File: config.mk
export PLATFORM = asap7
export DESIGN_NAME = riscv_inst_encoder
export DESIGN_NICKNAME = d
export VERILOG_FILES = /design/src/rtl/riscv_inst_encoder.sv
export SDC_FILE = /design/constraint.sdc
export NUM_CORES = 1
export LEC_CHECK = 0
export BUFFER_PORTS_ARGS = -buffer_cell BUFx2_ASAP7_75t_R
export CAP_MARGIN = 15
export CELL_PAD_IN_SITES_DETAIL_PLACEMENT = 1
export CELL_PAD_IN_SITES_GLOBAL_PLACEMENT = 2
export CORE_MARGIN = 1
export CORE_UTILIZATION = 33
export CORNER = BC
export CTS_CLUSTER_SIZE = 10
export DETAILED_ROUTE_END_ITERATION = 12
export PLACE_DENSITY = 0.84
export SLEW_MARGIN = 20
export SYNTH_ARGS = -nofsm -noshare
export SYNTH_HDL_FRONTEND = slang
export SYNTH_SLANG_ARGS = --single-unit
File: constraint.sdc
# times in ps, capacitances in fF
create_clock -name clk -period 260 [get_ports clk]
set_clock_uncertainty 20 [all_clocks]
set_input_delay 13 -clock clk [delete_from_list [all_inputs] [get_ports clk]]
set_output_delay 13 -clock clk [all_outputs]
set_load 0.5 [all_outputs]
File: src/rtl/riscv_inst_encoder.sv
// riscv_inst_encoder: range-checks instruction descriptions and emits RV32I words with sequential byte addresses.
module riscv_inst_encoder (
   input  logic        clk,
   input  logic        rst_n,
   input  logic        clear,
   input  logic        in_valid,
   output logic        in_ready,
   input  logic [3:0]  in_kind,
   input  logic [2:0]  in_funct3,
   input  logic        in_funct7b5,
   input  logic [4:0]  in_rd,
   input  logic [4:0]  in_rs1,
   input  logic [4:0]  in_rs2,
   input  logic [31:0] in_imm,
   output logic        out_valid,
   input  logic        out_ready,
   output logic [31:0] out_instr,
   output logic [31:0] out_addr,
   output logic        err,
   output logic [7:0]  err_cnt
);
   logic        out_valid_q, out_valid_d;
   logic [31:0] out_instr_q, out_instr_d;
   logic [31:0] out_addr_q, out_addr_d;
   logic [31:0] pc_q, pc_d;
   logic        err_q, err_d;
   logic [7:0]  err_cnt_q, err_cnt_d;
   logic        legal, accept, load, rej, shift;
   logic        imm12_ok, imm13_ok, imm21_ok, sh_ok;
   logic [31:0] enc;

   // A value fits an N-bit signed field when every bit above the field's sign bit matches it.
   assign imm12_ok = &in_imm[31:11] | ~|in_imm[31:11];
   assign imm13_ok = &in_imm[31:12] | ~|in_imm[31:12];
   assign imm21_ok = &in_imm[31:20] | ~|in_imm[31:20];
   assign sh_ok    = ~|in_imm[31:5];
   assign shift    = in_funct3 == 3'b001 || in_funct3 == 3'b101;

   always_comb begin
      legal = 1'b0;
      enc   = '0;
      case (in_kind)
         4'd0: begin
            legal = 1'b1;
            enc   = {1'b0, in_funct7b5, 5'b0, in_rs2, in_rs1, in_funct3, in_rd, 7'b0110011};
         end
         4'd1: begin
            legal = shift ? sh_ok : imm12_ok;
            enc   = {shift ? {1'b0, in_funct7b5, 5'b0, in_imm[4:0]} : in_imm[11:0],
                     in_rs1, in_funct3, in_rd, 7'b0010011};
         end
         4'd2: begin
            legal = imm12_ok;
            enc   = {in_imm[11:0], in_rs1, 3'b010, in_rd, 7'b0000011};
         end
         4'd3: begin
            legal = imm12_ok;
            enc   = {in_imm[11:5], in_rs2, in_rs1, 3'b010, in_imm[4:0], 7'b0100011};
         end
         4'd4, 4'd5: begin
            legal = imm13_ok & ~in_imm[0];
            enc   = {in_imm[12], in_imm[10:5], in_rs2, in_rs1, 2'b00, in_kind[0],
                     in_imm[4:1], in_imm[11], 7'b1100011};
         end
         4'd6: begin
            legal = imm21_ok & ~in_imm[0];
            enc   = {in_imm[20], in_imm[10:1], in_imm[11], in_imm[19:12], in_rd, 7'b1101111};
         end
         4'd7: begin
            legal = imm12_ok;
            enc   = {in_imm[11:0], in_rs1, 3'b000, in_rd, 7'b1100111};
         end
         4'd8: begin
            legal = ~|in_imm[11:0];
            enc   = {in_imm[31:12], in_rd, 7'b0110111};
         end
         default: begin
            legal = 1'b0;
            enc   = '0;
         end
      endcase
   end

   assign in_ready = rst_n & ~clear & (~out_valid_q | out_ready);
   assign accept   = in_valid & in_ready;
   assign load     = accept & legal;
   assign rej      = accept & ~legal;

   // clear blocks acceptance through in_ready, so load/rej are already low during clear.
   always_comb begin
      out_valid_d = clear ? 1'b0 : load ? 1'b1 : out_ready ? 1'b0 : out_valid_q;
      out_instr_d = load ? enc : out_instr_q;
      out_addr_d  = load ? pc_q : out_addr_q;
      pc_d        = clear ? '0 : load ? pc_q + 32'd4 : pc_q;
      err_d       = clear ? 1'b0 : err_q | rej;
      err_cnt_d   = clear ? '0 : (rej && err_cnt_q != 8'hFF) ? err_cnt_q + 8'd1 : err_cnt_q;
   end

   always_ff @(posedge clk or negedge rst_n) begin
      if (!rst_n) begin
         out_valid_q <= 1'b0;
         out_instr_q <= '0;
         out_addr_q  <= '0;
         pc_q        <= '0;
         err_q       <= 1'b0;
         err_cnt_q   <= '0;
      end else begin
         out_valid_q <= out_valid_d;
         out_instr_q <= out_instr_d;
         out_addr_q  <= out_addr_d;
         pc_q        <= pc_d;
         err_q       <= err_d;
         err_cnt_q   <= err_cnt_d;
      end
   end

   assign out_valid = out_valid_q;
   assign out_instr = out_instr_q;
   assign out_addr  = out_addr_q;
   assign err       = err_q;
   assign err_cnt   = err_cnt_q;
endmodule

File: asap7_excerpts/config.mk
# Some lines of asap7/config.mk
# A value set with ?= is a default, which the design's own settings replace.
export DONT_USE_CELLS          = *x1p*_ASAP7* *xp*_ASAP7*
export DONT_USE_CELLS          += SDF* ICG*
export MIN_ROUTING_LAYER       ?= M2
export MIN_CLK_ROUTING_LAYER   ?= M4
export MAX_ROUTING_LAYER       ?= M7
File: asap7_excerpts/tech.lef
# Some lines of asap7/lef/asap7_tech_1x_201209.lef
LAYER M2
  TYPE ROUTING ;
  DIRECTION HORIZONTAL ;
  WIDTH 0.018 ;
  PITCH 0.045 0.036 ;
END M2
LAYER M3
  TYPE ROUTING ;
  DIRECTION VERTICAL ;
  PITCH 0.036 ;
  WIDTH 0.018 ;
END M3
LAYER M4
  TYPE ROUTING ;
  DIRECTION HORIZONTAL ;
  PITCH 0.048 ;
  WIDTH 0.024 ;
END M4
LAYER M5
  TYPE ROUTING ;
  DIRECTION VERTICAL ;
  PITCH 0.048 ;
  WIDTH 0.024 ;
END M5
LAYER M6
  TYPE ROUTING ;
  DIRECTION HORIZONTAL ;
  PITCH 0.064 ;
  WIDTH 0.032 ;
END M6
LAYER M7
  TYPE ROUTING ;
  DIRECTION VERTICAL ;
  PITCH 0.064 ;
  WIDTH 0.032 ;
  TYPE ROUTING ;
  DIRECTION VERTICAL ;
END M7
# Some lines of asap7/lef/asap7sc7p5t_28_R_1x_220121a.lef
SITE asap7sc7p5t
  CLASS CORE ;
  SIZE 0.054 BY 0.270 ;
END asap7sc7p5t
File: asap7_excerpts/setRC.tcl
# Some lines of asap7/setRC.tcl
# kohm/um and fF/um, for estimates until the routed wires are extracted.
set_layer_rc -layer M2 -resistance 4.62311E-02 -capacitance 1.84542E-01
set_layer_rc -layer M3 -resistance 3.63251E-02 -capacitance 1.53955E-01
set_layer_rc -layer M4 -resistance 2.03083E-02 -capacitance 1.89434E-01
set_layer_rc -layer M5 -resistance 1.93005E-02 -capacitance 1.71593E-01
set_layer_rc -layer M6 -resistance 1.18619E-02 -capacitance 1.76146E-01
set_layer_rc -layer M7 -resistance 1.25311E-02 -capacitance 1.47030E-01
set_wire_rc -signal -resistance 3.23151E-02 -capacitance 1.73323E-01
set_wire_rc -clock -resistance 5.13971E-02 -capacitance 1.44549E-01
File: asap7_excerpts/cells.lib
/* Parts of the Liberty data used for synthesis and timing (excerpt, values as in the source).
   Cells: for some kinds of gate, the type with the most instances after synthesis (run 1). It also
   covers part of the worst setup path after synthesis (run 1). Delay tables are given for some arcs
   of that path, cut to the rows and columns near its slews and loads. Further tables are examples,
   with their first few index points only. Units and nominal conditions, the same in each file, are
   given once. Other cells, attributes and tables are omitted. */
/* asap7/lib/NLDM/asap7sc7p5t_AO_RVT_FF_nldm_211120.lib.gz */
library (asap7sc7p5t_AO_RVT_FF_nldm_211120) {
  delay_model : table_lookup;
  capacitive_load_unit (1,ff);
  leakage_power_unit : "1pW";
  time_unit : "1ps";
  voltage_unit : "1V";
  nom_temperature : 0;
  nom_voltage : 0.77;
  operating_conditions (PVT_0P77V_0C) {
    process : 1;
    temperature : 0;
    voltage : 0.77;
  }
  lu_table_template (delay_template_7x7_x1) {
    variable_1 : input_net_transition;
    variable_2 : total_output_net_capacitance;
  }
  cell (AOI21x1_ASAP7_75t_R) {
    area : 0.11664;
    pin (Y) {
      direction : output;
      function : "(!A1 * !B) + (!A2 * !B)";
      max_capacitance : 23.04;
      timing () {
        related_pin : "A2";
        timing_sense : negative_unate;
        timing_type : combinational;
        cell_rise (delay_template_7x7_x1) {
          index_1 ("5, 10, 20");
          index_2 ("0.36, 0.72");
          values ( \
            "6.61904, 7.57595", \
            "7.76555, 8.77546", \
            "9.39493, 10.5845" \
          );
        }
      }
    }
    pin (A1) {
      direction : input;
      capacitance : 1.23979;
    }
    pin (A2) {
      direction : input;
      capacitance : 1.08977;
    }
    pin (B) {
      direction : input;
      capacitance : 1.24162;
    }
  }
}
/* asap7/lib/NLDM/asap7sc7p5t_INVBUF_RVT_FF_nldm_220122.lib.gz */
library (asap7sc7p5t_INVBUF_RVT_FF_nldm_211120) {
  lu_table_template (delay_template_7x7_x1) {
    variable_1 : input_net_transition;
    variable_2 : total_output_net_capacitance;
  }
  cell (BUFx6f_ASAP7_75t_R) {
    area : 0.1458;
    pin (Y) {
      direction : output;
      function : "A";
      max_capacitance : 184.32;
      timing () {
        related_pin : "A";
        timing_sense : positive_unate;
        timing_type : combinational;
        cell_fall (delay_template_7x7_x1) {
          index_1 ("5, 10, 20, 40");
          index_2 ("5.76, 11.52");
          values ( \
            "13.293, 16.0337", \
            "14.9841, 17.745", \
            "18.0847, 20.795", \
            "22.59, 25.426" \
          );
        }
      }
    }
    pin (A) {
      direction : input;
      capacitance : 1.33316;
    }
  }
  cell (INVx1_ASAP7_75t_R) {
    area : 0.04374;
    leakage_power () {
      value : 32.6162;
    }
    pin (Y) {
      direction : output;
      function : "!A";
      max_capacitance : 46.08;
    }
    pin (A) {
      direction : input;
      capacitance : 0.683716;
    }
  }
}
/* asap7/lib/NLDM/asap7sc7p5t_OA_RVT_FF_nldm_211120.lib.gz */
library (asap7sc7p5t_OA_RVT_FF_nldm_211120) {
  cell (OA21x2_ASAP7_75t_R) {
    area : 0.10206;
    leakage_power () {
      value : 118.393;
    }
    pin (Y) {
      direction : output;
      function : "(A1 * B) + (A2 * B)";
      max_capacitance : 92.16;
    }
    pin (A1) {
      direction : input;
      capacitance : 0.618357;
    }
    pin (A2) {
      direction : input;
      capacitance : 0.64849;
    }
    pin (B) {
      direction : input;
      capacitance : 0.636321;
    }
  }
}
/* asap7/lib/NLDM/asap7sc7p5t_SIMPLE_RVT_FF_nldm_211120.lib.gz */
library (asap7sc7p5t_SIMPLE_RVT_FF_nldm_250407) {
  lu_table_template (delay_template_7x7) {
    variable_1 : input_net_transition;
    variable_2 : total_output_net_capacitance;
  }
  cell (OR2x6_ASAP7_75t_R) {
    area : 0.17496;
    pin (Y) {
      direction : output;
      function : "(A) + (B)";
      max_capacitance : 184.32;
      timing () {
        related_pin : "B";
        timing_sense : positive_unate;
        timing_type : combinational;
        cell_fall (delay_template_7x7) {
          index_1 ("5, 10");
          index_2 ("2.88, 5.76");
          values ( \
            "18.3755, 20.3946", \
            "19.5842, 21.6025" \
          );
        }
      }
    }
    pin (A) {
      direction : input;
      capacitance : 1.11296;
    }
    pin (B) {
      direction : input;
      capacitance : 1.10821;
    }
  }
  cell (OR3x1_ASAP7_75t_R) {
    area : 0.08748;
    pin (Y) {
      direction : output;
      function : "(A) + (B) + (C)";
      max_capacitance : 46.08;
      timing () {
        related_pin : "C";
        timing_sense : positive_unate;
        timing_type : combinational;
        cell_fall (delay_template_7x7) {
          index_1 ("5, 10, 20");
          index_2 ("0.72, 1.44");
          values ( \
            "19.7481, 22.3152", \
            "20.6325, 23.1986", \
            "22.3352, 24.8895" \
          );
        }
      }
    }
    pin (A) {
      direction : input;
      capacitance : 0.653695;
    }
    pin (B) {
      direction : input;
      capacitance : 0.613187;
    }
    pin (C) {
      direction : input;
      capacitance : 0.646268;
    }
  }
  cell (OR4x2_ASAP7_75t_R) {
    area : 0.11664;
    pin (Y) {
      direction : output;
      function : "(A) + (B) + (C) + (D)";
      max_capacitance : 92.16;
      timing () {
        related_pin : "A";
        timing_sense : positive_unate;
        timing_type : combinational;
        cell_fall (delay_template_7x7) {
          index_1 ("10, 20, 40, 80");
          index_2 ("2.88, 5.76");
          values ( \
            "32.2239, 37.4677", \
            "34.8224, 40.0703", \
            "40.4556, 45.665", \
            "49.3401, 54.6352" \
          );
        }
      }
      timing () {
        related_pin : "D";
        timing_sense : positive_unate;
        timing_type : combinational;
        cell_fall (delay_template_7x7) {
          index_1 ("5, 10, 20");
          index_2 ("2.88, 5.76, 11.52");
          values ( \
            "34.883, 40.1276, 48.715", \
            "35.6892, 40.9294, 49.5161", \
            "37.1541, 42.398, 50.9912" \
          );
        }
      }
    }
    pin (A) {
      direction : input;
      capacitance : 0.656953;
    }
    pin (B) {
      direction : input;
      capacitance : 0.61397;
    }
    pin (C) {
      direction : input;
      capacitance : 0.611683;
    }
    pin (D) {
      direction : input;
      capacitance : 0.629715;
    }
  }
}
/* asap7/lib/NLDM/asap7sc7p5t_SEQ_RVT_FF_nldm_220123.lib */
library (asap7sc7p5t_SEQ_RVT_FF_nldm_220123) {
  lu_table_template (delay_template_7x7) {
    variable_1 : input_net_transition;
    variable_2 : total_output_net_capacitance;
  }
  power_lut_template (passive_power_template_7x1) {
    variable_1 : input_transition_time;
  }
  cell (DFFASRHQNx1_ASAP7_75t_R) {
    area : 0.37908;
    leakage_power () {
      value : 190.671;
    }
    pin (QN) {
      direction : output;
      function : "IQN";
      max_capacitance : 46.08;
      timing () {
        related_pin : "CLK";
        timing_sense : non_unate;
        timing_type : rising_edge;
        cell_fall (delay_template_7x7) {
          index_1 ("5, 10, 20");
          index_2 ("1.44, 2.88, 5.76, 11.52");
          values ( \
            "40.4407, 46.7566, 56.3899, 71.9257", \
            "41.9779, 48.2945, 57.9249, 73.4601", \
            "44.7739, 51.0991, 60.73, 76.2625" \
          );
        }
      }
    }
    pin (CLK) {
      direction : input;
      capacitance : 0.503152;
      internal_power () {
        when : "(!D * !RESETN * !SETN * !QN)";
        rise_power (passive_power_template_7x1) {
          index_1 ("5, 10");
          values ( \
            "0.3345, 0.32966" \
          );
        }
      }
    }
    pin (D) {
      direction : input;
      capacitance : 0.623429;
    }
    pin (RESETN) {
      direction : input;
      capacitance : 0.802909;
    }
    pin (SETN) {
      direction : input;
      capacitance : 1.16446;
    }
    ff (IQN,IQNN) {
      clear : "!SETN";
      clocked_on : "CLK";
      next_state : "!D";
      preset : "!RESETN";
    }
  }
}
# Word-level counts from Yosys, hierarchy flattened
# Cells that the tools add are included.
# word_totals
regBits	106
latch_bits	0
ramBits	0
mem_bits_ro	0
inputBits	60
output_inout_bits	75
elab_cells	68
mem_count	0
# classes
n_addsub	2
n_mul	0
div	0
magnitude_cmp	0
eq_ne	11
shift	0
mux	12
bitwise	16
n_reduce_logical	21
# op_table
op	n
$pmux W32 S8	1
$mux W32	2
$add A32 B3 Y32 const B	1
$reduce_or A27 Y1	1
$reduce_or A12 Y1	2
$reduce_and A21 Y1	1
$reduce_or A21 Y1	1
$reduce_and A20 Y1	1
$reduce_or A20 Y1	1
$eq A4 B3 Y1 const B	4
$mux W8	2
$mux W12	1
$reduce_and A12 Y1	1
$add A8 B1 Y8 const B	1
$eq A4 B2 Y1 const B	2
$ne A8 B8 Y1 const B	1
$and A1 B1 Y1	7
$pmux W1 S6	1
$logic_not A1 Y1	5
$mux W1	5
$or A1 B1 Y1	5
$eq A4 B1 Y1 const B	1
$eq A4 B4 Y1 const B	1
$logic_not A4 Y1	1
other kinds (9)	13

# Longest topological paths before layout
# Gate-level depths: netlist (run 1).
# depth
depth_word	10
mapped_depth	9
mapped_depth_nobuf	7

# Worst setup path before layout (run 1)
# OpenSTA, ideal clock, no wires.
# synth_path
kind	register to register
from	reg pc_q[2]
to	reg pc_q[29]
setup_time_ps	15.4
arrival_ps	259.4
t_required_ps	224.6
path_slack_ps	-34.8
stages_incl_launch_ff	9
synth_period_minus_slack_ps	294.8
cell_sequence	DFFASRHQNx1 OR4x2 OR3x1 BUFx6f OR2x6 OR4x2 OR5x1 OR3x1 AOI21x1
# synth_between
elab_chain_cells	3
# synth_lines
element	line_no	rtl
from (decl)	25	logic [31:0] pc_q, pc_d;
from (signal assigned)	111	pc_q <= pc_d;
$add A32 B3 Y32	94	pc_d = clear ? '0 : load ? pc_q + 32'd4 : pc_q;
$mux W32 (2 in series)	94	
# No other way between the ends. The select of a mux whose other input is x is not followed.
# A chain may end at the register's enable or synchronous reset.

# Final worst setup path (run 1)
# layout_path
from	reg pc_q[5]
to	reg pc_q[27]
# The elaborated chain is that of the path after synthesis.

# Cells and area after synthesis (run 1), for the excerpt's cell types
# synth_cell_usage
cell_type	n	area_um2
DFFASRHQNx1	101	38.287
INVx1	97	4.243
OA21x2	68	6.940
OR3x1	47	4.112
AOI21x1	11	1.283
OR4x2	5	0.583
OR2x6	1	0.175
BUFx6f	1	0.146
types not in the excerpt (29)	276	29.524
total	607	85.293

# Cell delays on the worst setup path before layout (run 1)
# OpenSTA, ideal clock, no wires.
# synth_path_start
kind	register to register
launch_clock_arrival_ps	0.0
# synth_path_arcs
cell_type	pins	edge_in_out	input_slew_ps	fanout	load_cap_fF	cell_delay_ps
DFFASRHQNx1	CLK to QN	rise to fall	0.0	6	4.64	51.1
OR4x2	A to Y	fall to fall	35.1	6	4.17	41.4
OR3x1	B to Y	fall to fall	19.4	1	1.33	24.5
BUFx6f	A to Y	fall to fall	12.0	9	7.09	16.2
OR2x6	B to Y	fall to fall	9.5	3	2.35	19.1
OR4x2	D to Y	fall to fall	7.6	6	4.15	37.6
OR5x1	D to Y	fall to fall	19.4	2	1.73	37.7
OR3x1	C to Y	fall to fall	17.1	1	1.09	23.2
AOI21x1	A2 to Y	fall to rise	10.4	1	0.62	8.6
# synth_path_end
arrival_ps	259.4
t_required_ps	224.6
path_slack_ps	-34.8

==> results of run 1 <==
## report_power, final
part           total (mW)  switching (mW)  internal [mW]  leakage, nW
combinational       0.389           0.174          0.215         54.4
clock               0.353           0.211          0.142         1.39
sequential          0.516          0.0214          0.495         10.8
total                1.26           0.406          0.853         66.6
## flip-flops by register name, indices dropped and copies added, names as in the netlist
signal     flops
err            1
err_cnt        8
out_addr      30
out_instr     31
out_valid      1
pc_q          30
## repair_timing
| action | 4_1_cts | 5_1_grt |
|---|---|---|
| gates resized for setup | 1 | 1 |
| endpoints found under the hold margin | 103 | 2 |
| setup buffers | 4 | 0 |
| hold buffers | 129 | 2 |
| setup endpoints to repair | 3 | 20 |
| pin swaps | 4 | 2 |
## worst min-delay path by stage
stage | start | end | slack [ps] | cells past startpoint
finish | clear | pc_q[31] | 2 | 6
global route | clear | pc_q[31] | 1 | 6
CTS | in_valid | err_cnt[7] | 0.09 | 5
detailed placement | out_ready | out_valid | 17 | 3
global placement | out_ready | out_valid | 17 | 3
floorplan | rst_n | err | -24 | 0
## kinds of logic after synthesis
| group | after synthesis | share of synthesized area, % |
|---|---|---|
| and+or+nand+nor | 201 | 22.3 |
| AOI/OAI and AO/OA | 170 | 24.2 |
| buffers and inverters | 131 | 8.10 |
| DFF | 101 | 44.9 |
| xor gates and xnor gates | 2 | 0.376 |
| other | 2 | 0.103 |
## area by class of cell
type	count	area (um^2)	area share, %
multi-input combinational	373	40.1	33.6
sequential	101	38.3	32.1
timing repair buffer	344	27.0	22.6
tie	103	4.51	3.78
inverter	97	4.24	3.56
tap	118	3.44	2.89
clock buffer	12	1.40	1.17
clock inverter	4	0.365	0.306
## metal layers
metal	share of wire [%]	wire length [um]	vias to the layer above	GRT usage, %
M1	-	-	2874	-
M7	0.041	1	-	0
M6	0	0	2	0
M5	3.2	78	2	2.35
M4	9.7	236	85	3.01
M2	36	883	4247	19.3
M3	51	1240	433	19.4
## worst min-delay path, stage by stage
cell	delay [ps]
BUFx2	10
BUFx2	12
BUFx2	13
BUFx2	12
BUFx3	15
NOR2x1	10
## placed cells by master, fill, tap and decap left out, types with 9 or more instances in the layout
cell	n
INVx1	97
AOI21x1	11
DFFASRHQNx1	101
BUFx6f	12
BUFx4	9
OR4x1	21
OR3x1	47
AND3x1	38
BUFx3	69
TIEHIx1	101
OAI21x1	21
NAND2x1	36
AND4x1	10
OA21x2	68
AO21x1	18
BUFx2	264
AO221x1	18
==> run_summary.xml, run 1 <==
<?xml version="1.0" encoding="UTF-8"?>
<metrics>
  <group name="run_status">
    <metric name="run_status" unit="">finished, final reports clean</metric>
  </group>
  <group name="synth">
    <metric name="syn_area_per_cell" unit="um^2">0.141</metric>
    <metric name="yosys.area.top_type_share" unit="%">44.9</metric>
    <metric name="ys_top_cells_by_area" unit="">DFFASRHQNx1, OA21x2, INVx1, OR3x1, AND3x1</metric>
    <metric name="synthTopCellsByCount" unit="">DFFASRHQNx1, INVx1, OA21x2, OR3x1, AND3x1</metric>
    <metric name="yosysSeqAreaShare" unit="%">44.9</metric>
    <metric name="ys_dominant_reg_cell" unit="">DFFASRHQNx1</metric>
    <metric name="synth_most_common_cell" unit="">DFFASRHQNx1</metric>
    <metric name="synthCells" unit="">607</metric>
    <metric name="synthesis.yosys.warnings" unit="">1</metric>
    <metric name="leading_area_contributor_after_synthesis" unit="">DFFASRHQNx1</metric>
    <metric name="ys_async_sr_fraction" unit="%">100</metric>
    <metric name="yosys.cell_types.count" unit="">37</metric>
    <metric name="synth.cell_area" unit="um^2">85.3</metric>
    <metric name="synth-seq-cells" unit="">101</metric>
  </group>
  <group name="setup_path">
    <metric name="critical_path_required" unit="ps">278</metric>
    <metric name="r2r.worst_path.cells" unit="">8</metric>
    <metric name="worst-r2r-setup-slack" unit="ps">1</metric>
    <metric name="crit_path_top_delay_cell" unit="">DFFASRHQNx1</metric>
    <metric name="cp_data_arrival_time" unit="ps">276</metric>
    <metric name="critical_path_buf_inv_count" unit="">1</metric>
    <metric name="worst_setup_path_start_kind" unit="">register</metric>
    <metric name="crit_type" unit="">register to register</metric>
    <metric name="path_delay_family" unit="">simple AND/OR/NAND/NOR gates</metric>
    <metric name="worst-path-stages" unit="">8</metric>
    <metric name="r2r_end" unit="">pc_q[27]</metric>
    <metric name="cpPeakStageDelay" unit="ps">46</metric>
    <metric name="worstPathCellList" unit="">OR4x2 -&gt; OR3x1 -&gt; OR2x6 -&gt; OR4x2 -&gt; BUFx6f -&gt; OR3x1 -&gt; OAI21x1 -&gt; AND3x1</metric>
    <metric name="reg2reg_from" unit="">pc_q[5]</metric>
    <metric name="crit_start" unit="">pc_q[5]</metric>
    <metric name="endpoint_kind" unit="">register</metric>
    <metric name="timing.critical_path.fanout_max" unit="">4</metric>
    <metric name="setup.worst_path.end" unit="">pc_q[27]</metric>
  </group>
  <group name="routing">
    <metric name="route.detailed.drc" unit="">0</metric>
    <metric name="wl_per_cell" unit="um">2.11</metric>
    <metric name="drt_iter0_drc" unit="">192</metric>
    <metric name="avgViaCountPerCell" unit="">6.63</metric>
    <metric name="drt_pass1_iterations" unit="">4</metric>
    <metric name="vias_after_detailed_routing" unit="">7643</metric>
    <metric name="wirelength" unit="um">2440</metric>
    <metric name="drtAntennaViolNets" unit="">0</metric>
  </group>
  <group name="placed_design">
    <metric name="place.gp.congestion" unit="">0.554</metric>
    <metric name="post_dp_cell_area" unit="um^2">107</metric>
    <metric name="dp_worst_setup_slack" unit="ps">-3.82</metric>
    <metric name="place.port_buffers" unit="">132</metric>
    <metric name="dp.final_hpwl" unit="um">1710</metric>
    <metric name="place_inst" unit="">1001</metric>
  </group>
  <group name="timing">
    <metric name="final.setup.worst_slack" unit="ps">1.46</metric>
    <metric name="fin_crit_sh" unit="%">99.4</metric>
    <metric name="final.min_clock_period" unit="ps">259</metric>
    <metric name="slew_viol_final" unit="">0</metric>
    <metric name="hold_violations" unit="">0</metric>
    <metric name="setup-violations-final" unit="">0</metric>
    <metric name="grt_setup_unrepaired" unit="">true</metric>
    <metric name="timing.hold.ws" unit="ps">2.18</metric>
    <metric name="setup_tns" unit="ps">0</metric>
    <metric name="worst_slew_pin_slew" unit="ps">147</metric>
    <metric name="relSlewSlack" unit="%">54.2</metric>
    <metric name="max_freq" unit="MHz">3870</metric>
  </group>
  <group name="clock_network">
    <metric name="cts_inserted_buffers" unit="">9</metric>
    <metric name="ctsHtreeMaxLevel" unit="">3</metric>
    <metric name="tritoncts_num_sinks" unit="">101</metric>
    <metric name="clock_latency" unit="ps">51</metric>
    <metric name="cts_tree" unit="">done</metric>
    <metric name="clock_path_buffers" unit="">2</metric>
    <metric name="cts.clk_slew.worst_paths" unit="ps">24</metric>
    <metric name="cts_root_buffer" unit="">BUFx4</metric>
  </group>
  <group name="power_and_ir_drop">
    <metric name="ir_drop_worst_vdd" unit="uV">3010</metric>
    <metric name="power.leakage" unit="nW">66.6</metric>
    <metric name="finalPower" unit="mW">1.26</metric>
    <metric name="power_per_cell_area" unit="mW/mm^2">10600</metric>
  </group>
  <group name="layout">
    <metric name="postLayoutCoreUtil" unit="%">46.7</metric>
    <metric name="postLayoutCellArea" unit="um^2">119</metric>
    <metric name="synthToLayoutAreaGrowth" unit="%">39.8</metric>
    <metric name="finish.net_count" unit="">1089</metric>
    <metric name="final_cell_count_no_fill" unit="">1152</metric>
    <metric name="final_layout_size_suffix_gt1_share" unit="%">46.0</metric>
    <metric name="fillers" unit="">1800</metric>
    <metric name="antenna_cells_inserted" unit="">0</metric>
  </group>
  <group name="grt">
    <metric name="first_pass_grt_wire_length" unit="um">3780</metric>
    <metric name="grt_start_max_net_pins" unit="">64</metric>
    <metric name="groute.usage.overall" unit="%">9.05</metric>
    <metric name="global_route.overflow_total" unit="">0</metric>
    <metric name="grt_pass1_vias" unit="">7368</metric>
  </group>
  <group name="die">
    <metric name="fp.dieH" unit="um">18.1</metric>
    <metric name="io-pin-count" unit="">135</metric>
    <metric name="dieWidth" unit="um">18.1</metric>
    <metric name="floorplan.die_area" unit="um^2">327</metric>
    <metric name="rows" unit="">59</metric>
    <metric name="floorplan_core_area" unit="um^2">255</metric>
    <metric name="initial_utilization" unit="%">33.4</metric>
  </group>
  <group name="hold_path">
    <metric name="hp_class" unit="">input port to register</metric>
  </group>
  <group name="flow_run">
    <metric name="max_cap_viol_count" unit="">0</metric>
  </group>
</metrics>
(Power assumes the default switching activity.)
==> run 2, diff against run 1 <==
Settings changed: CORE_UTILIZATION 33 to 40, PLACE_DENSITY 0.84 to 0.94, TNS_END_PERCENT set to 30.
Clock period 260 ps to 315 ps, I/O delays scaled along.
==> run 2 against run 1 <==
Compared with the run above:
- non-clock buffer count is 70 lower
- sequential cell count unchanged
- routed wire length is 2.0% lower
- die area fell by 16%
- largest cell class unchanged
- global-route usage increased by 1.4 points
- sequential power is 17% lower
- worst setup slack improved by 22 ps
- power fell by 20%
- hold slack gained 1.6 ps
- clock-buffer cell count stayed put
- first-iteration DRC count down 44%
- critical path type unchanged
==> run_summary.xml, run 2 (synthesized netlist as in run 1, its figures left out) <==
<?xml version="1.0" encoding="UTF-8"?>
<metrics>
  <group name="setup_path">
    <metric name="r2r.worst_path.cells" unit="">7</metric>
    <metric name="critical_path_required" unit="ps">331</metric>
    <metric name="setup.worst_path.end" unit="">pc_q[29]</metric>
    <metric name="worstPathCellList" unit="">OR4x2 -&gt; OR3x1 -&gt; OR2x6 -&gt; OR4x2 -&gt; OR5x1 -&gt; OR3x1 -&gt; AOI21x1</metric>
    <metric name="reg2reg_from" unit="">pc_q[5]</metric>
    <metric name="worst_setup_path_start_kind" unit="">register</metric>
    <metric name="crit_path_top_delay_cell" unit="">DFFASRHQNx1</metric>
    <metric name="cpPeakStageDelay" unit="ps">55</metric>
    <metric name="cp_data_arrival_time" unit="ps">307</metric>
    <metric name="worst-path-stages" unit="">7</metric>
    <metric name="timing.critical_path.fanout_max" unit="">6</metric>
    <metric name="endpoint_kind" unit="">register</metric>
    <metric name="worst-r2r-setup-slack" unit="ps">23</metric>
    <metric name="critical_path_buf_inv_count" unit="">0</metric>
    <metric name="crit_start" unit="">pc_q[5]</metric>
    <metric name="path_delay_family" unit="">simple AND/OR/NAND/NOR gates</metric>
    <metric name="crit_type" unit="">register to register</metric>
    <metric name="r2r_end" unit="">pc_q[29]</metric>
  </group>
  <group name="clock_network">
    <metric name="clock_path_buffers" unit="">2</metric>
    <metric name="number_of_resized_instances_in_the_post_cts_repair_step" unit="">0</metric>
    <metric name="ctsHtreeMaxLevel" unit="">3</metric>
    <metric name="cts.clk_slew.worst_paths" unit="ps">22</metric>
    <metric name="cts_tree" unit="">done</metric>
    <metric name="cts_inserted_buffers" unit="">9</metric>
    <metric name="cts_root_buffer" unit="">BUFx4</metric>
    <metric name="post-cts-setup-buffer-count" unit="">0</metric>
    <metric name="tritoncts_num_sinks" unit="">101</metric>
    <metric name="clock_latency" unit="ps">51</metric>
  </group>
  <group name="power_and_ir_drop">
    <metric name="power_frac_clock" unit="%">26.8</metric>
    <metric name="power.leakage" unit="nW">57.5</metric>
    <metric name="power_report.internal_total" unit="mW">0.684</metric>
    <metric name="ir_drop_worst_vdd" unit="uV">2830</metric>
    <metric name="total_switching_power" unit="mW">0.323</metric>
    <metric name="p_comb_share" unit="%">30.8</metric>
    <metric name="power_per_cell_area" unit="mW/mm^2">8960</metric>
    <metric name="netSwitchingFraction" unit="%">32.1</metric>
    <metric name="seqPwrFrac" unit="%">42.4</metric>
  </group>
  <group name="timing">
    <metric name="fin_crit_sh" unit="%">92.6</metric>
    <metric name="hold_violations" unit="">0</metric>
    <metric name="final.setup.worst_slack" unit="ps">23.4</metric>
    <metric name="worst_slew_pin_slew" unit="ps">163</metric>
    <metric name="final.min_clock_period" unit="ps">292</metric>
    <metric name="max_freq" unit="MHz">3430</metric>
    <metric name="setup_tns" unit="ps">0</metric>
    <metric name="slew_viol_final" unit="">0</metric>
    <metric name="grt_setup_unrepaired" unit="">false</metric>
    <metric name="timing.hold.ws" unit="ps">3.78</metric>
    <metric name="setup-violations-final" unit="">0</metric>
    <metric name="relSlewSlack" unit="%">49.1</metric>
  </group>
  <group name="hold_path">
    <metric name="hp_class" unit="">input port to register</metric>
  </group>
  <group name="routing">
    <metric name="wirelength" unit="um">2390</metric>
    <metric name="drtAntennaViolNets" unit="">0</metric>
    <metric name="vias_after_detailed_routing" unit="">7414</metric>
    <metric name="avgViaCountPerCell" unit="">6.94</metric>
    <metric name="route.detailed.drc" unit="">0</metric>
    <metric name="wl_per_cell" unit="um">2.23</metric>
    <metric name="drt_pass1_iterations" unit="">4</metric>
    <metric name="drt_iter0_drc" unit="">108</metric>
  </group>
  <group name="grt">
    <metric name="first_pass_grt_wire_length" unit="um">3740</metric>
    <metric name="global_route.overflow_total" unit="">0</metric>
    <metric name="groute.usage.overall" unit="%">10.4</metric>
    <metric name="grt_pass1_vias" unit="">7309</metric>
    <metric name="grt_start_max_net_pins" unit="">99</metric>
  </group>
  <group name="layout">
    <metric name="antenna_cells_inserted" unit="">0</metric>
    <metric name="final_layout_size_suffix_gt1_share" unit="%">42.0</metric>
    <metric name="multi_input_comb_area" unit="um^2">40.0</metric>
    <metric name="postLayoutCellArea" unit="um^2">112</metric>
    <metric name="seqCellArea" unit="um^2">38.3</metric>
    <metric name="final_cell_mix" unit="">BUFx2, DFFASRHQNx1, TIEHIx1</metric>
    <metric name="layout.cells.most_common" unit="">BUFx2</metric>
    <metric name="flip_flop_count_of_the_largest_register_after_layout" unit="">31</metric>
    <metric name="fillers" unit="">1510</metric>
    <metric name="synthToLayoutAreaGrowth" unit="%">31.7</metric>
    <metric name="finish.net_count" unit="">1019</metric>
  </group>
  <group name="placed_design">
    <metric name="place.port_buffers" unit="">132</metric>
    <metric name="post_dp_cell_area" unit="um^2">102</metric>
    <metric name="dp.final_hpwl" unit="um">1590</metric>
    <metric name="place.gp.congestion" unit="">0.559</metric>
    <metric name="dp_worst_setup_slack" unit="ps">27.2</metric>
  </group>
  <group name="die">
    <metric name="floorplan.die_area" unit="um^2">276</metric>
    <metric name="dieWidth" unit="um">16.6</metric>
    <metric name="io-pin-count" unit="">135</metric>
    <metric name="floorplan_core_area" unit="um^2">208</metric>
    <metric name="fp.dieH" unit="um">16.6</metric>
    <metric name="initial_utilization" unit="%">41.0</metric>
    <metric name="rows" unit="">53</metric>
  </group>
  <group name="run_status">
    <metric name="run_status" unit="">finished, final reports clean</metric>
  </group>
  <group name="flow_run">
    <metric name="max_cap_viol_count" unit="">0</metric>
  </group>
</metrics>
==> run 2: changes by cell type in the layout (fill, tap and decap cells not counted), sizes merged <==
cell,previous run,this run
BUF,356,286
INV,101,100
==> run 2: what timing repair did <==
action,in CTS,in global routing
endpoints found under the setup margin,0,0
hold endpoints to repair,166,0
hold buffers,121,0
==> run 2: area by class of cell <==
class,count,area share (%)
multi-input cells,373,35.6
flip-flops and latches,101,34.1
repair buffers,274,18.4
tie cells,103,4.01
inverters,97,3.78
well taps,106,2.75
clock buffers,12,1.19
clock inverters,3,0.221
==> run 2: power by group through the flow <==
stage	logic, mW	registers [mW]	clock network, mW
after detailed placement	0.266	0.438	0
after floorplan	0.150	0.435	0
after global routing	0.326	0.430	0.286
after global placement	0.263	0.437	0
after CTS	0.307	0.427	0.273
final	0.310	0.427	0.270
==> run 2: worst register-to-register path: stages (launching register included) <==
cell         delay, ps
DFFASRHQNx1         55
OR4x2               42
OR3x1               28
OR2x6               21
OR4x2               39
OR5x1               39
OR3x1               24
AOI21x1              9
==> run 2: per-stage QoR <==
stage | instances | utilization, % | power, mW
after CTS | 1069 | 54.1 | 1.01
final | 1069 | 54.1 | 1.01
after detailed placement | 933 | 49.0 | 0.704
after global routing | 1069 | 54.1 | 1.04
after global placement | 933 | 49.0 | 0.700
after floorplan | 708 | - | 0.585
==> run 2: worst min-delay path by stage <==
| stage | startpoint | to | slack, ps | depth (start not counted) |
|---|---|---|---|---|
| after global placement | out_instr[1] | out_instr[1] | 18 | 1 |
| after detailed placement | out_instr[1] | out_instr[1] | 18 | 1 |
| after floorplan | rst_n | err | -21 | 0 |
| final | in_imm[0] | pc_q[31] | 4 | 5 |
| after CTS | in_kind[3] | out_instr[6] | 1 | 4 |
| after global routing | in_imm[0] | pc_q[31] | 3 | 5 |
==> run 2: metal layers <==
layer / share of wire, % / vias to the layer above / routed length, um / track usage [%]
M1: - / 2733 / - / -
M2: 34 / 4130 / 800 / 20.6
M3: 54 / 459 / 1300 / 23.7
M4: 8.8 / 92 / 211 / 3.38
M5: 3.3 / 0 / 79 / 2.58
M6: 0 / 0 / 0 / 0
M7: 0 / - / 0 / 0
==> run 3, diff against run 2 <==
Settings changed: CORE_ASPECT_RATIO set to 0.5, CTS_CLUSTER_DIAMETER set to 15.
==> run 3 against run 2 <==
Compared with the run above:
- worst setup slack gained 0.080 ps
- critical path depth up 1
- first-iteration DRC count rose by 58%
- critical path type unchanged
- largest power group unchanged
==> run_summary.xml, run 3 (synthesized netlist as in run 1, its figures left out) <==
<?xml version="1.0" encoding="UTF-8"?>
<metrics>
  <group name="routing">
    <metric name="wirelength" unit="um">2380</metric>
    <metric name="drtAntennaViolNets" unit="">0</metric>
    <metric name="route.detailed.drc" unit="">0</metric>
    <metric name="routedLengthm2" unit="um">845</metric>
    <metric name="vias_after_detailed_routing" unit="">7509</metric>
    <metric name="m4WireLength" unit="um">239</metric>
    <metric name="wl_per_cell" unit="um">2.27</metric>
    <metric name="wl_m3" unit="um">1200</metric>
    <metric name="avgViaCountPerCell" unit="">7.17</metric>
    <metric name="drt_iter0_drc" unit="">171</metric>
    <metric name="drt_pass1_iterations" unit="">4</metric>
  </group>
  <group name="grt">
    <metric name="grt_pass1_vias" unit="">7361</metric>
    <metric name="first_pass_grt_wire_length" unit="um">3690</metric>
    <metric name="grt_start_max_net_pins" unit="">89</metric>
    <metric name="groute.usage.overall" unit="%">10.4</metric>
    <metric name="global_route.overflow_total" unit="">0</metric>
  </group>
  <group name="setup_path">
    <metric name="cp_data_arrival_time" unit="ps">310</metric>
    <metric name="r2r_end" unit="">pc_q[31]</metric>
    <metric name="critical_path_required" unit="ps">334</metric>
    <metric name="setup.worst_path.end" unit="">pc_q[31]</metric>
    <metric name="crit_path_top_delay_cell" unit="">DFFASRHQNx1</metric>
    <metric name="worst_setup_path_start_kind" unit="">register</metric>
    <metric name="timing.critical_path.fanout_max" unit="">8</metric>
    <metric name="endpoint_kind" unit="">register</metric>
    <metric name="reg2reg_from" unit="">pc_q[4]</metric>
    <metric name="r2r.worst_path.cells" unit="">8</metric>
    <metric name="crit_start" unit="">pc_q[4]</metric>
    <metric name="critical_path.most_common_cell" unit="">OR3x1</metric>
    <metric name="cpPeakStageDelay" unit="ps">55</metric>
    <metric name="worst-r2r-setup-slack" unit="ps">24</metric>
    <metric name="worstPathCellList" unit="">OR4x2 -&gt; OR3x1 -&gt; BUFx3 -&gt; OR3x1 -&gt; OR5x1 -&gt; AO31x2 -&gt; XNOR2x2 -&gt; NOR2x1</metric>
    <metric name="crit_type" unit="">register to register</metric>
  </group>
  <group name="clock_network">
    <metric name="cts_root_buffer" unit="">BUFx4</metric>
    <metric name="cts.clk_slew.worst_paths" unit="ps">21</metric>
    <metric name="cts_tree" unit="">done</metric>
    <metric name="tritoncts_num_sinks" unit="">101</metric>
    <metric name="clock_latency" unit="ps">51</metric>
    <metric name="clock_path_buffers" unit="">2</metric>
    <metric name="post-cts-setup-buffer-count" unit="">0</metric>
    <metric name="cts_inserted_buffers" unit="">9</metric>
    <metric name="ctsHtreeMaxLevel" unit="">3</metric>
  </group>
  <group name="layout">
    <metric name="multi_input_comb_area" unit="um^2">40.0</metric>
    <metric name="layout.cells.most_common" unit="">BUFx2</metric>
    <metric name="finish.net_count" unit="">1029</metric>
    <metric name="final_cell_mix" unit="">BUFx2, DFFASRHQNx1, TIEHIx1</metric>
    <metric name="fillers" unit="">1537</metric>
    <metric name="seqCellArea" unit="um^2">38.3</metric>
    <metric name="antenna_cells_inserted" unit="">0</metric>
    <metric name="flip_flop_count_of_the_largest_register_after_layout" unit="">31</metric>
    <metric name="synthToLayoutAreaGrowth" unit="%">31.4</metric>
    <metric name="final_layout_size_suffix_gt1_share" unit="%">42.5</metric>
  </group>
  <group name="die">
    <metric name="floorplan_core_area" unit="um^2">206</metric>
    <metric name="initial_utilization" unit="%">41.5</metric>
    <metric name="floorplan.die_area" unit="um^2">279</metric>
    <metric name="io-pin-count" unit="">135</metric>
    <metric name="dieWidth" unit="um">22.7</metric>
    <metric name="fp.dieH" unit="um">12.3</metric>
    <metric name="rows" unit="">37</metric>
  </group>
  <group name="timing">
    <metric name="slew_viol_final" unit="">0</metric>
    <metric name="worst_slew_pin_slew" unit="ps">142</metric>
    <metric name="relSlewSlack" unit="%">55.6</metric>
    <metric name="max_freq" unit="MHz">3430</metric>
    <metric name="setup_tns" unit="ps">0</metric>
    <metric name="setup-violations-final" unit="">0</metric>
    <metric name="fin_crit_sh" unit="%">92.5</metric>
    <metric name="final.min_clock_period" unit="ps">291</metric>
    <metric name="hold_violations" unit="">0</metric>
    <metric name="timing.hold.ws" unit="ps">1.48</metric>
    <metric name="grt_setup_unrepaired" unit="">false</metric>
  </group>
  <group name="power_and_ir_drop">
    <metric name="power.leakage" unit="nW">58.1</metric>
    <metric name="power_frac_clock" unit="%">26.4</metric>
    <metric name="ir_drop_worst_vdd" unit="uV">3300</metric>
    <metric name="power_per_cell_area" unit="mW/mm^2">8990</metric>
    <metric name="netSwitchingFraction" unit="%">32.1</metric>
    <metric name="seqPwrFrac" unit="%">42.4</metric>
    <metric name="p_comb_share" unit="%">31.2</metric>
    <metric name="power_report.internal_total" unit="mW">0.685</metric>
    <metric name="total_switching_power" unit="mW">0.323</metric>
  </group>
  <group name="placed_design">
    <metric name="dp.final_hpwl" unit="um">1580</metric>
    <metric name="place.gp.congestion" unit="">0.564</metric>
    <metric name="place.port_buffers" unit="">132</metric>
  </group>
  <group name="hold_path">
    <metric name="hp_class" unit="">input port to asynchronous set/reset pin</metric>
  </group>
  <group name="flow_run">
    <metric name="max_cap_viol_count" unit="">0</metric>
  </group>
  <group name="run_status">
    <metric name="run_status" unit="">finished, final reports clean</metric>
  </group>
</metrics>
==> run 3: what timing repair did <==
item,4_1_cts,5_1_grt
endpoints found under the hold margin,167,0
gates resized for setup,0,0
hold buffers,127,0
==> run 3: worst min path at each step <==
stage | startpoint | slack, ps | end
after global routing | in_kind[1] | 2 | out_instr[2]
after global placement | out_ready | 19 | out_valid
final | rst_n | 1 | out_instr[2]
after CTS | in_kind[1] | 0.4 | out_instr[2]
after floorplan | rst_n | -21 | err
after detailed placement | out_ready | 19 | out_valid
==> run 3: final cells by class <==
class	instances	area share [%]
repair buffers	284	19.1
multi-input cells	373	35.7
well taps	74	1.92
flip-flops and latches	101	34.2
inverters	97	3.78
tie cells	103	4.02
clock buffers	12	1.16
clock inverters	3	0.221
==> run 3: stage by stage <==
step	instance area, um^2	total power, mW	setup slack [ps]	std cells	util, %
finish	112	1.01	23.5	1047	54.5
global route	112	1.04	19.4	1047	54.5
CTS	112	1.01	25.7	1047	54.5
detailed placement	101	0.703	25.9	905	49.3
global placement	101	0.701	28.8	905	49.3
floorplan	89.7	0.585	20.2	708	-
==> run 3: critical path: cells and delay by family, from the launching register on <==
| kind | cells | cell delay [ps] |
|---|---|---|
| buffers and inverters | 1 | 20 |
| and+or+nand+nor | 5 | 146 |
| xor gates and xnor gates | 1 | 18 |
| DFF | 1 | 55 |
| AOI/OAI and AO/OA | 1 | 18 |
==> run 3: per-layer routing <==
| layer | share of wire (%) | GRT usage (%) |
|---|---|---|
| M2 | 36 | 22.7 |
| M6 | 0 | 0 |
| M3 | 51 | 22.1 |
| M4 | 10 | 3.19 |
| M7 | 0 | 0 |
| M5 | 3.7 | 2.73 |
==> run 3: power groups by stage <==
stage | logic [mW] | clock network (mW) | registers (mW)
floorplan | 0.150 | 0 | 0.435
global placement | 0.265 | 0 | 0.436
detailed placement | 0.266 | 0 | 0.437
CTS | 0.311 | 0.268 | 0.427
global route | 0.331 | 0.282 | 0.430
finish | 0.314 | 0.267 | 0.427
